[src/rtl/result_streamer.sv]
`default_nettype none
// ============================================================================
//  Module   : result_streamer
//  Purpose  : Serialises NUM_WORDS result words of WORD_W bits onto an 8-bit
//             valid/ready byte stream. Frame = header {4'hA, mode}, payload
//             bytes (word 0 first, each word MSB byte first), then an optional
//             XOR checksum of header and payload.
//  Ports    : clk, rst_n      - clock, asynchronous active-low reset
//             ena             - global enable, low freezes the block
//             start           - frame request, sampled in IDLE only
//             mode            - regime code, captured on start
//             words           - result words, captured on start
//             out_ready       - consumer accepts the presented byte
//             out_byte        - presented byte (0 when out_valid is low)
//             out_valid       - out_byte is valid
//             busy            - frame in progress (HDR/PAY/CHK)
//             done            - one-cycle pulse after the last byte
//  Revision : 1.0 - initial parametrised release
// ============================================================================
module result_streamer #(
  parameter int WORD_W    = 32,
  parameter int NUM_WORDS = 2,
  parameter int MODE_W    = 3,
  parameter int CHK_EN    = 1
) (
  input  logic                          clk,
  input  logic                          rst_n,
  input  logic                          ena,
  input  logic                          start,
  input  logic [MODE_W-1:0]             mode,
  input  logic [NUM_WORDS*WORD_W-1:0]   words,
  input  logic                          out_ready,
  output logic [7:0]                    out_byte,
  output logic                          out_valid,
  output logic                          busy,
  output logic                          done
);

  localparam int BPW       = WORD_W / 8;
  localparam int NUM_BYTES = NUM_WORDS * BPW;
  localparam int CNT_W     = (NUM_BYTES > 1) ? $clog2(NUM_BYTES) : 1;

  localparam logic [2:0] S_IDLE = 3'd0;
  localparam logic [2:0] S_HDR  = 3'd1;
  localparam logic [2:0] S_PAY  = 3'd2;
  localparam logic [2:0] S_CHK  = 3'd3;
  localparam logic [2:0] S_DONE = 3'd4;

  logic [2:0]                  r_state;
  logic [2:0]                  w_next;
  logic [MODE_W-1:0]           r_mode;
  logic [NUM_WORDS*WORD_W-1:0] r_words;
  logic [CNT_W-1:0]            r_cnt;
  logic [7:0]                  r_acc;

  logic [7:0] w_hdr;
  logic [7:0] w_pay_byte;
  logic [7:0] w_cur;
  logic       w_accept;
  logic       w_last;
  logic       w_capture;

  assign w_hdr     = {4'hA, 4'(r_mode)};
  assign w_accept  = out_valid & out_ready;
  assign w_last    = (r_cnt == CNT_W'(NUM_BYTES - 1));
  assign w_capture = (r_state == S_IDLE) & ena & start;

  // Payload byte k lives in word k/BPW, byte (BPW-1 - k%BPW) of that word,
  // so each word goes out MSB byte first.
  always_comb begin
    w_pay_byte = 8'h00;
    for (int k = 0; k < NUM_BYTES; k++) begin
      if (r_cnt == CNT_W'(k)) begin
        w_pay_byte = r_words[(k / BPW) * WORD_W + (BPW - 1 - (k % BPW)) * 8 +: 8];
      end
    end
  end

  // State register
  always_ff @(posedge clk or negedge rst_n) begin
    if (!rst_n) begin
      r_state <= S_IDLE;
    end else begin
      r_state <= w_next;
    end
  end

  // Next-state logic; accepts are impossible while ena is low, so every
  // transition out of HDR/PAY/CHK is frozen automatically.
  always_comb begin
    w_next = r_state;
    case (r_state)
      S_IDLE: if (ena && start) w_next = S_HDR;
      S_HDR:  if (w_accept) w_next = S_PAY;
      S_PAY:  if (w_accept && w_last) w_next = (CHK_EN != 0) ? S_CHK : S_DONE;
      S_CHK:  if (w_accept) w_next = S_DONE;
      S_DONE: if (ena) w_next = S_IDLE;
      default: w_next = S_IDLE;
    endcase
  end

  // Output logic
  always_comb begin
    w_cur     = 8'h00;
    out_valid = 1'b0;
    busy      = 1'b0;
    done      = 1'b0;
    case (r_state)
      S_HDR: begin
        w_cur     = w_hdr;
        out_valid = ena;
        busy      = 1'b1;
      end
      S_PAY: begin
        w_cur     = w_pay_byte;
        out_valid = ena;
        busy      = 1'b1;
      end
      S_CHK: begin
        w_cur     = r_acc;
        out_valid = ena;
        busy      = 1'b1;
      end
      S_DONE: done = ena;
      default: ;
    endcase
    out_byte = out_valid ? w_cur : 8'h00;
  end

  // Capture, byte counter and checksum accumulator
  always_ff @(posedge clk or negedge rst_n) begin
    if (!rst_n) begin
      r_mode  <= '0;
      r_words <= '0;
      r_cnt   <= '0;
      r_acc   <= 8'h00;
    end else begin
      if (w_capture) begin
        r_mode  <= mode;
        r_words <= words;
        r_cnt   <= '0;
      end
      if (w_accept && r_state == S_HDR) begin
        r_acc <= w_hdr;
        r_cnt <= '0;
      end
      if (w_accept && r_state == S_PAY) begin
        r_acc <= r_acc ^ w_pay_byte;
        if (!w_last) begin
          r_cnt <= r_cnt + CNT_W'(1);
        end
      end
    end
  end

endmodule
`default_nettype wire

[config.mk]
export PLATFORM = ihp-sg13g2
export DESIGN_NAME = result_streamer
export DESIGN_NICKNAME = d
export VERILOG_FILES = /design/src/rtl/result_streamer.sv
export SDC_FILE = /design/constraint.sdc
export NUM_CORES = 1
export LEC_CHECK = 0
export BUFFER_PORTS_ARGS = -buffer_cell sg13g2_buf_2
export CAP_MARGIN = 30
export CORE_MARGIN = 20
export CORE_UTILIZATION = 50
export CTS_CLUSTER_SIZE = 8
export DETAILED_ROUTE_END_ITERATION = 8
export PLACE_DENSITY = 0.74
export SLEW_MARGIN = 40
export SYNTH_ARGS = -nofsm -noshare
export SYNTH_HDL_FRONTEND = slang
export SYNTH_SLANG_ARGS = --single-unit
[constraint.sdc]
create_clock -name clk -period 1.46 [get_ports clk]
set_clock_uncertainty 0.1 [all_clocks]
set_input_delay 0.219 -clock clk [delete_from_list [all_inputs] [get_ports clk]]
set_output_delay 0.219 -clock clk [all_outputs]
set_load 0.05 [all_outputs]
Yosys cells after proc, flatten, opt, wreduce, memory -nomap -nowiden. Cells that the tools add are included.

Output and inout port bits: 11. Word-level logic and storage cells: 60. Bits in registers: 81.

Bitwise logic cells: 4. Add/subtract/negate cells: 1. Equality and inequality tests: 16. Reduce and logical (&&, ||, !) cells: 9. Mux-type cells: 25.

Operators by type and width (number): $mux W8 (11); $mux W3 (9); $pmux W8 S3 (1); $eq A3 B3 Y1 const B (5); $pmux W3 S5 (1); $eq A3 B2 Y1 const B (4); $ne A2 B2 Y1 const B (4); $xor A8 B8 Y8 (1); $eq A3 B1 Y1 const B (2); $logic_not A3 Y1 (2); $reduce_and A5 Y1 (1); $logic_and A1 B1 Y1 (4); $add A3 B1 Y3 const B (1); $and A1 B1 Y1 (3); $mux W1 (3); $reduce_or A3 Y1 (1); $ne A2 B1 Y1 const B (1); $reduce_bool A2 Y1 (1).

Depth between registers and ports, before layout. Gate-level depths: netlist of run 1.

Depth after elaboration: 11. Depth in mapped cells: 7. Mapped depth without buffers: 5.

Worst setup path after synthesis of run 1. OpenSTA, ideal clock, no wires.

Kind: reg-to-output. From: reg r_cnt[2]. To: out out_byte[2]. Required time: 1.141 ns. Buffers on the path: 2. Stages on the path, launching flop included: 8. Arrival: 1.432 ns. Slack: -0.291 ns. Cell sequence: dfrbpq_1 > buf_16 > buf_16 > and2_1 > a21oi_1 > a22oi_1 > nor3_1 > nor4_1.

Longest elaborated chain between the ends: 11. Elaborated cells on any way between the ends: 18.

Ends and longest elaborated chain: start, declared (RTL line 53) `logic [CNT_W-1:0] r_cnt;`; start signal, assigned (RTL line 150) `r_cnt <= r_cnt + CNT_W'(1);`; $logic_not A3 Y1 (RTL line 73) `if (r_cnt == CNT_W'(k)) begin`; $mux W8 (7 in series) (RTL line 73); $mux W8 * (RTL line 73); $pmux W8 S3 * (RTL line 108) `case (r_state)`; $mux W8 * (RTL line 127) `out_byte = out_valid ? w_cur : 8'h00;`; end, declared (RTL line 33) `output logic [7:0] out_byte,`.

Mark *: on every way between the ends. The rest lies on a longest branch, timed or not.

Final worst setup path of run 1.
From: reg r_cnt[2]. To: out out_byte[3].

Same word-level chain as after synthesis.

==> metrics.txt, run 1 <==
commonest cells after routing, fill and taps aside=buf_2 (88), dfrbpq_1 (78), mux2_1 (77); slew margin rel.=0.909; DR WL Metal3=about 7000 um; P_sw=approximately 2.4 mW; post-layout min period=about 1.7 ns; area grow syn2layout=39.0%; slack of the worst reg-to-reg path=-0.25 ns; Ys Warns=1; setup tns final=-1.95 ns; Die ar.=between 20000 and 30000 sq um; Peak supply drop=roughly 0.012 V; # Taps=0; Hold Violations, Final=0; Vias/cell=5.87; Iter 0 DRT Violations=approximately 150; Metal2 Routed Length=just under 9000 um; P_int=between 7 and 8 mW; end of the worst register-to-register path=r_acc[1]; Worst R2R Start=r_cnt[2]; hold crit path type=in -> async; commonest non-fill, non-tap cell in the layout=buf_2; max cap viols=0; Reg clk slew, reported paths=0.03 ns; initial antenna violation count=0; WL Metal4=~370 um; Slowest-stage cell, CP=dfrbpq_2; Setup-failing EPs final=9; ys flop type=dfrbpq_1; layout cell share with drive strength beyond 1=0.274; final core occ=0.724; vias in the first global route=3475; Register-to-Register Path Depth=14; element type at the critical path end=output pin; max-fanout violation count=1; first-pass GRT wire length=~24000 um; Comb pwr share=0.319; Root Driver=buf_4; syn_area_per_cell=around 23 sq um; Most common cell on crit path=mux2_1; delay-heaviest family, CP=multiplexers; Ant. Diodes=0; routability cong.=about 0.54; worst-path maximum fanout=7; post-synthesis cell count=between 300 and 400; Post-Layout Inst Area=approximately 10000 sq um; register share of total power=0.527; Post-DRT Antenna Nets=0; total grt overflow=0; Die W=between 150 and 200 um; DP Area=8370 sq um; Max Slew Vio Count=0; CP Buf/Inv Count=2; RSZ-0062 raised after global routing=yes; failing checks=fanout limit, setup timing; Critical Path RT=1.14 ns; Critical Setup Path Class=reg -> out; wire per inst=around 28 um; routed via count=3347; status=finished with violations; Die H=about 160 um; Clock Latency Late Sink=around 0.34 ns; leakage power=347 nW; GRT Total Usage=0.0816; Seq/Total Area, Yosys=0.536; crit-path cells=mux2_1, mux2_1, a221oi_1, buf_2, o21ai_1, nor2b_2, buf_8; Critical Path Start Type=register; drt drc=0; Routed WL=around 16000 um; core footprint=14200 sq um; post-route insts no fill=570; Least-Margin Pin Slew=~0.23 ns; PD cells=a little over 900 nW/um^2; I/O Buffers=slightly above 80; fin crit share=1.19; largest net degree at the start of global routing=17; arrival time worst endpoint=~1.4 ns; Mapped Area=7410 sq um; Crit. path cell count=7; Worst Slack Setup Final=-0.280 ns; Max Fclk=~0.57 GHz; DP HPWL=11300 um; clk buf depth=2; Initial Util=0.521; Clk pwr share=0.154; dpl ws=-0.0257 ns; Top Ports=83; synth unique cells=36; dpl cells=about 460; worst stage delay on the critical path=0.25 ns; #FFs+latches synth=approximately 80; TritonCTS buffer count=17; Layout Nets=629; TritonCTS clock tree=built; clock sink count=81; Pre-antenna DRT Iters=4; row count=31; H-tree depth=4; switch share=0.250; syn nets=between 400 and 500
## how the worst max path moves through the flow
| stage | endpoint | slack [ns] | start |
|---|---|---|---|
| final | out_byte[3] | -0.28 | r_cnt[2] |
| after global routing | out_byte[3] | -0.37 | r_cnt[2] |
| after floorplan | out_byte[2] | 0.003 | r_cnt[2] |
| after CTS | out_byte[4] | -0.29 | r_cnt[2] |
| after global placement | out_byte[4] | 0.005 | r_cnt[2] |
| after detailed placement | out_byte[4] | -0.03 | r_cnt[2] |
## metal layers
layer | vias to the layer above | share of wire | GRT usage
Metal1 | 1736 | - | -
Metal2 | 1551 | 0.55 | 0.212
Metal3 | 60 | 0.43 | 0.125
Metal4 | 0 | 0.023 | 0
Metal5 | - | 0 | 0
## power by group through the flow
| stage | Clock, mW | Combinational, mW | Sequential (mW) |
|---|---|---|---|
| after global routing | 1.57 | 3.20 | 5.05 |
| final | 1.45 | 3.00 | 4.95 |
| after global placement | 0 | 2.42 | 4.97 |
| after detailed placement | 0 | 2.49 | 4.98 |
| after CTS | 1.48 | 2.77 | 4.95 |
| after floorplan | 0 | 2.01 | 4.74 |
## kinds of logic (layout without fill, tap and decap cells)
group	count (synthesis)	count (layout)	synth area share
DFF	81	81	0.536
AOI/OAI and AO/OA	47	47	0.0629
and+or+nand+nor	85	85	0.107
buffers and inverters	26	267	0.0536
muxes	88	88	0.237
xor gates and xnor gates	2	2	0.00392
## worst reg2reg max path: stages, from the launching register on
cell      delay, ns
dfrbpq_2       0.25
buf_8          0.13
mux4_1         0.23
mux2_2         0.16
buf_1          0.08
buf_1          0.07
buf_1          0.07
buf_1          0.07
buf_1          0.06
buf_1          0.07
buf_1          0.07
buf_1          0.06
nor2_1         0.06
o21ai_1        0.07
nand2_1        0.04
## cells in the mapped netlist, types with 6 or more instances
master    number  area share
a21oi_1       12       0.015
a22oi_1       11       0.016
buf_4          8       0.016
dfrbpq_1      81        0.54
inv_1          6      0.0044
mux2_1        80        0.20
mux4_1         8       0.041
nand2_1       21       0.021
nand3_1        8      0.0098
nor2_1        13       0.013
nor2b_1        8      0.0098
o21ai_1       20       0.024
## stage by stage
step | hold WS [ns] | total power [mW]
after floorplan | 0.171 | 6.75
after global placement | 0.183 | 7.39
after detailed placement | 0.199 | 7.47
after CTS | 0.0152 | 9.20
after global routing | 0.0150 | 9.82
final | 0.0288 | 9.41
## registers in the layout (all words and copies together), names as in the netlist
register / count
r_acc: 8
r_state: 3
r_words: 64
r_mode: 3
r_cnt: 3
## area by class of cell
| cell class | count | area, sq um |
|---|---|---|
| clock inverter | 15 | 81.6 |
| clock buffer | 17 | 392 |
| sequential | 81 | 3970 |
| inverter | 7 | 39.9 |
| multi-input combinational | 222 | 3120 |
| fill | 577 | 3930 |
| timing repair buffer | 228 | 2690 |
## timing repair
action / in CTS / in global routing
pin swaps: 7 / 2
resized for setup: 27 / 18
setup buffers: 6 / 10
setup endpoints to repair: 8 / 9
endpoints found under the hold margin: 67 / 0
hold buffers: 67 / 0
Power figures use the tool's default switching activity.
==> run 2: changes to the inputs <==
- CAP_MARGIN: 30 -> not set
- CORE_UTILIZATION: 50 -> 40
- PLACE_DENSITY: 0.74 -> not set
- SETUP_SLACK_MARGIN: not set -> 0.4
==> run 2 against run 1 <==
Against the previous run: the flow still finishes with violations (fanout limit, setup timing); global-route usage down 1.3 points; combinational power is 11% higher; sequential power hardly changed; sequential share of layout area is 2.7 points lower; maximum frequency down 0.66%; clock-buffer cell count unchanged; critical path type unchanged.
==> metrics.txt, run 2 (synthesis results as in run 1) <==
status=finished with violations; failing checks=fanout limit, setup timing; Vias/cell=~5.6; Die W=176 um; leakage power=551 nW; Register-to-Register Path Depth=9; element type at the critical path end=output pin; routed via count=3247; wire per inst=between 20 and 30 um; commonest non-fill, non-tap cell in the layout=buf_2; Most flops, register=r_words; Layout Nets=642; Top Ports=83; H-tree depth=4; worst-path maximum fanout=3; Max Fclk=0.571 GHz; CP endpoint=out_byte[3]; DP HPWL=about 11000 um; Reg clk slew, reported paths=roughly 0.04 ns; Post-DRT Antenna Nets=0; RSZ-0062 raised after global routing=yes; Critical Path Start Type=register; routability cong.=roughly 0.53; TritonCTS clock tree=built; Post-Layout Inst Area=roughly 11000 sq um; Die H=176 um; max cap viols=0; Worst Setup SP=r_cnt[2]; core footprint=about 18000 sq um; vias in the first global route=approximately 3500; commonest cells after routing, fill and taps aside=buf_2 (88), mux2_1 (79), dfrbpq_1 (76); slew margin rel.=0.904; Max Slew Vio Count=0; Clock Latency Late Sink=~0.34 ns; Ant. Diodes=0; post-layout min period=~1.8 ns; end of the worst register-to-register path=r_acc[3]; Iter 0 DRT Violations=130; I/O Buffers=82; Least-Margin Pin Slew=about 0.24 ns; slack of the worst reg-to-reg path=~0.080 ns; clk buf depth=2; Top Registers=r_words (64), r_acc (8); initial antenna violation count=0; max FFs per register=64; DP Area=8390 sq um; dpl ws=-0.0105 ns; max-fanout violation count=1; GRT Total Usage=0.0684; largest net degree at the start of global routing=17; Pre-antenna DRT Iters=4; clock sink count=81; arrival time worst endpoint=around 1.4 ns; Setup-failing EPs final=8; first-pass GRT wire length=23800 um; fin crit share=1.20; TritonCTS buffer count=17; Worst Slack Setup Final=-0.292 ns; Root Driver=buf_4; # Taps=0; Initial Util=0.412; Critical Setup Path Class=reg -> out; Hold Violations, Final=0; area grow syn2layout=49.6%; row count=35; drt drc=0; Critical Path RT=1.14 ns; Routed WL=approximately 16000 um; Die ar.=roughly 31000 sq um; PD cells=875 nW/um^2; hold crit path type=in -> reg; Worst R2R Start=r_cnt[2]; Peak supply drop=0.0121 V; layout cell share with drive strength beyond 1=0.326; total grt overflow=0
==> run 2: timing repair <==
action / 4_1_cts / 5_1_grt
setup buffers: 21 / 14
resized for setup: 82 / 20
endpoints found under the hold margin: 67 / 2
pin swaps: 9 / 15
endpoints found under the setup margin: 90 / 90
hold buffers: 67 / 1
cloned: 0 / 0
==> run 2: worst max-delay path: stages, from the launching register on <==
cell and delay, ns:
dfrbpq_2 0.20, buf_2 0.09, mux2_1 0.16, or2_1 0.10, a221oi_1 0.18, buf_2 0.13
o21ai_1 0.05, nor2b_2 0.10, buf_8 0.09
==> run 2: through the flow <==
stage,cells,util,setup TNS (ns),power [mW],hold WS [ns]
3_3_place_gp,448,0.467,0,7.46,0.188
3_5_place_dp,448,0.467,-0.0105,7.50,0.188
5_1_grt,583,0.617,-2.44,10.1,0.0232
4_1_cts,568,0.601,-1.91,9.56,0.00937
6_report,583,0.617,-1.89,9.70,0.0500
2_1_floorplan,329,-,0,6.86,0.171
==> run 2: report_power, final <==
group	internal (mW)	total, mW	switching (mW)
Sequential	4.47	4.92	0.450
Combinational	2.01	3.32	1.31
Clock	0.857	1.45	0.594
Total	7.34	9.70	2.35
==> run 2: area by class of cell <==
type | count | area (sq um)
Fill cell | 828 | 6890
Inverter | 7 | 43.5
Sequential cell | 81 | 3980
Clock buffer | 17 | 392
Timing Repair Buffer | 241 | 3430
Clock inverter | 15 | 81.6
Multi-Input combinational cell | 222 | 3160
==> run 2: per-layer routing <==
| layer | GRT usage | vias to the layer above | wire length [um] |
|---|---|---|---|
| Metal5 | 0 | - | 0 |
| Metal3 | 0.109 | 39 | 6880 |
| Metal1 | - | 1756 | - |
| Metal4 | 0 | 0 | 196 |
| Metal2 | 0.173 | 1452 | 8540 |
==> run 2: worst min-delay path by stage <==
| stage | start | end | slack, ns | cells after the start |
|---|---|---|---|---|
| floorplan | r_acc[6] | r_acc[6] | 0.17 | 1 |
| global placement | r_acc[6] | r_acc[6] | 0.19 | 1 |
| detailed placement | r_acc[6] | r_acc[6] | 0.19 | 1 |
| CTS | rst_n | r_words[41] | 0.009 | 1 |
| global route | ena | r_state[2] | 0.02 | 3 |
| finish | out_ready | r_state[2] | 0.05 | 3 |
==> run 3: changes to the inputs <==
- CORE_UTILIZATION: 40 -> 56
- PLACE_DENSITY: not set -> 0.82
- RECOVER_POWER: not set -> 100
==> run 3 against run 2 <==
Against the previous run: the flow still finishes with violations (fanout limit, setup timing); critical path type unchanged; routed wire length increased by 30%; sequential share of layout area decreased by 0.75 points; sequential power increased by 1%; worst setup slack got worse by 0.068 ns; largest cell class unchanged; maximum frequency decreased by 3.7%; via count increased by 21%; clock-buffer cell count unchanged; largest power group unchanged; total power increased by 5.7%; register-to-register slack got worse by 0.10 ns; clock power increased by 3%.
==> metrics.txt, run 3 (synthesis results as in run 1) <==
status=finished with violations; failing checks=fanout limit, setup timing; worst stage delay on the critical path=0.21 ns; Pre-antenna DRT Iters=4; Routed WL=approximately 20000 um; Worst Hold Endpoint=r_state[2]; FILL cells=between 200 and 300; Top Registers=r_words (64), r_acc (8); Tot Pwr=10.2 mW; Reg clk slew, reported paths=approximately 0.040 ns; clk buf depth=2; Setup-failing EPs final=9; layout cell share with drive strength beyond 1=0.316; drt drc=0; fin crit share=1.25; Register-to-Register Path Depth=9; delay-heaviest family, CP=compound AO/OA/AOI/OAI gates; vias in the first global route=around 3800; PD cells=roughly 900 nW/um^2; Peak supply drop=between 0.01 and 0.015 V; max FFs per register=between 60 and 70; TritonCTS clock tree=built; hold crit path type=in -> reg; GRT Total Usage=0.108; element type at the critical path end=output pin; leakage power=228 nW; Initial Util=0.589; initial antenna violation count=0; hold wc startpoint=out_ready; max cap viols=0; Die ar.=~24000 sq um; Clock Latency Late Sink=about 0.34 ns; arrival time worst endpoint=~1.5 ns; commonest non-fill, non-tap cell in the layout=buf_2; Slowest-stage cell, CP=dfrbpq_2; Critical Path RT=1.14 ns; Die H=between 150 and 200 um; Layout Nets=about 660; Ant. Diodes=0; TritonCTS buffer count=17; largest net degree at the start of global routing=17; RSZ-0062 raised after global routing=yes; area grow syn2layout=52.7%; final core occ=0.900; Post-DRT Antenna Nets=0; Critical Setup Path Class=reg -> out; Max Slew Vio Count=0; max-fanout violation count=1; commonest cells after routing, fill and taps aside=buf_2 (83), dfrbpq_1 (77), mux2_1 (76); H-tree depth=4; Vias/cell=roughly 6.6; Die W=155 um; Root Driver=buf_4; Iter 0 DRT Violations=~380; core footprint=between 10000 and 15000 sq um; dpl ws=between 0.01 and 0.015 ns; Worst R2R Start=r_cnt[2]; first-pass GRT wire length=28300 um; DP HPWL=11100 um; slew margin rel.=0.894; Top Ports=83; Worst Slack Setup Final=-0.359 ns; Max Fclk=0.550 GHz; row count=29; worst-path maximum fanout=7; Least-Margin Pin Slew=between 0.2 and 0.3 ns; routed via count=3929; Most flops, register=r_words; I/O Buffers=82; dpl cells=approximately 450; WHS Path Cells=3; total grt overflow=0; routability cong.=0.530; CP Buf/Inv Count=3; wire per inst=approximately 34 um; post-layout min period=~1.8 ns; crit-path cells=buf_8, buf_1, mux2_1, nand2_1, a22oi_1, o21ai_1, a21oi_2, buf_8; slack of the worst reg-to-reg path=-0.02 ns; end of the worst register-to-register path=r_acc[5]; Critical Path Start Type=register; # Taps=0; Most common cell on crit path=buf_8; Hold Violations, Final=0; clock sink count=between 80 and 90; post-route insts no fill=598
run 3: worst max path at each step:
stage	startpoint	end	depth (start not counted)
finish	r_cnt[2]	out_byte[5]	8
global route	r_cnt[2]	out_byte[5]	8
CTS	r_cnt[2]	out_byte[3]	7
detailed placement	r_cnt[1]	out_byte[2]	7
global placement	r_cnt[2]	out_byte[3]	7
floorplan	r_cnt[2]	out_byte[2]	7
run 3: power by group:
part	switching, mW	internal (mW)
Clock	0.636	0.858
Sequential	0.522	4.47
Combinational	1.60	2.17
Total	2.75	7.50
run 3: layout make-up:
| cell class | count | area [sq um] | share of cell area |
|---|---|---|---|
| flip-flops and latches | 81 | 3980 | 0.351 |
| repair buffers | 256 | 3650 | 0.323 |
| multi-input cells | 222 | 3160 | 0.280 |
| clock buffers | 17 | 392 | 0.0346 |
| clock inverters | 15 | 81.6 | 0.00722 |
| inverters | 7 | 47.2 | 0.00417 |
run 3: metal layers:
metal / global-route usage / routed length, um / vias to the layer above
Metal1: - / - / 1789
Metal2: 0.296 / 10600 / 1908
Metal3: 0.145 / 7950 / 232
Metal4: 0.00983 / 1710 / 0
Metal5: 0 / 0 / -
run 3: per-stage QoR:
step / setup TNS, ns / hold slack, ns / instance area [sq um]
final: -2.43 / 0.0378 / 11300
after global routing: -3.07 / 0.0234 / 11300
after CTS: -1.90 / 0.0211 / 10900
after detailed placement: 0 / 0.192 / 8430
after global placement: 0 / 0.188 / 8430
after floorplan: 0 / 0.171 / 7510
run 3: timing repair:
action	4_1_cts	5_1_grt
gates resized for setup	87	31
endpoints found under the setup margin	88	90
pin swaps	14	16
hold endpoints to repair	67	2
setup buffers	23	22
hold buffers	67	2
run 3: worst register-to-register path: cells and delay by family, from the launching register on:
kind | cells | stage delay [ns]
buf+inv | 4 | 0.38
compound gates | 2 | 0.30
flops | 1 | 0.21
simple gates | 2 | 0.20
mux | 1 | 0.15
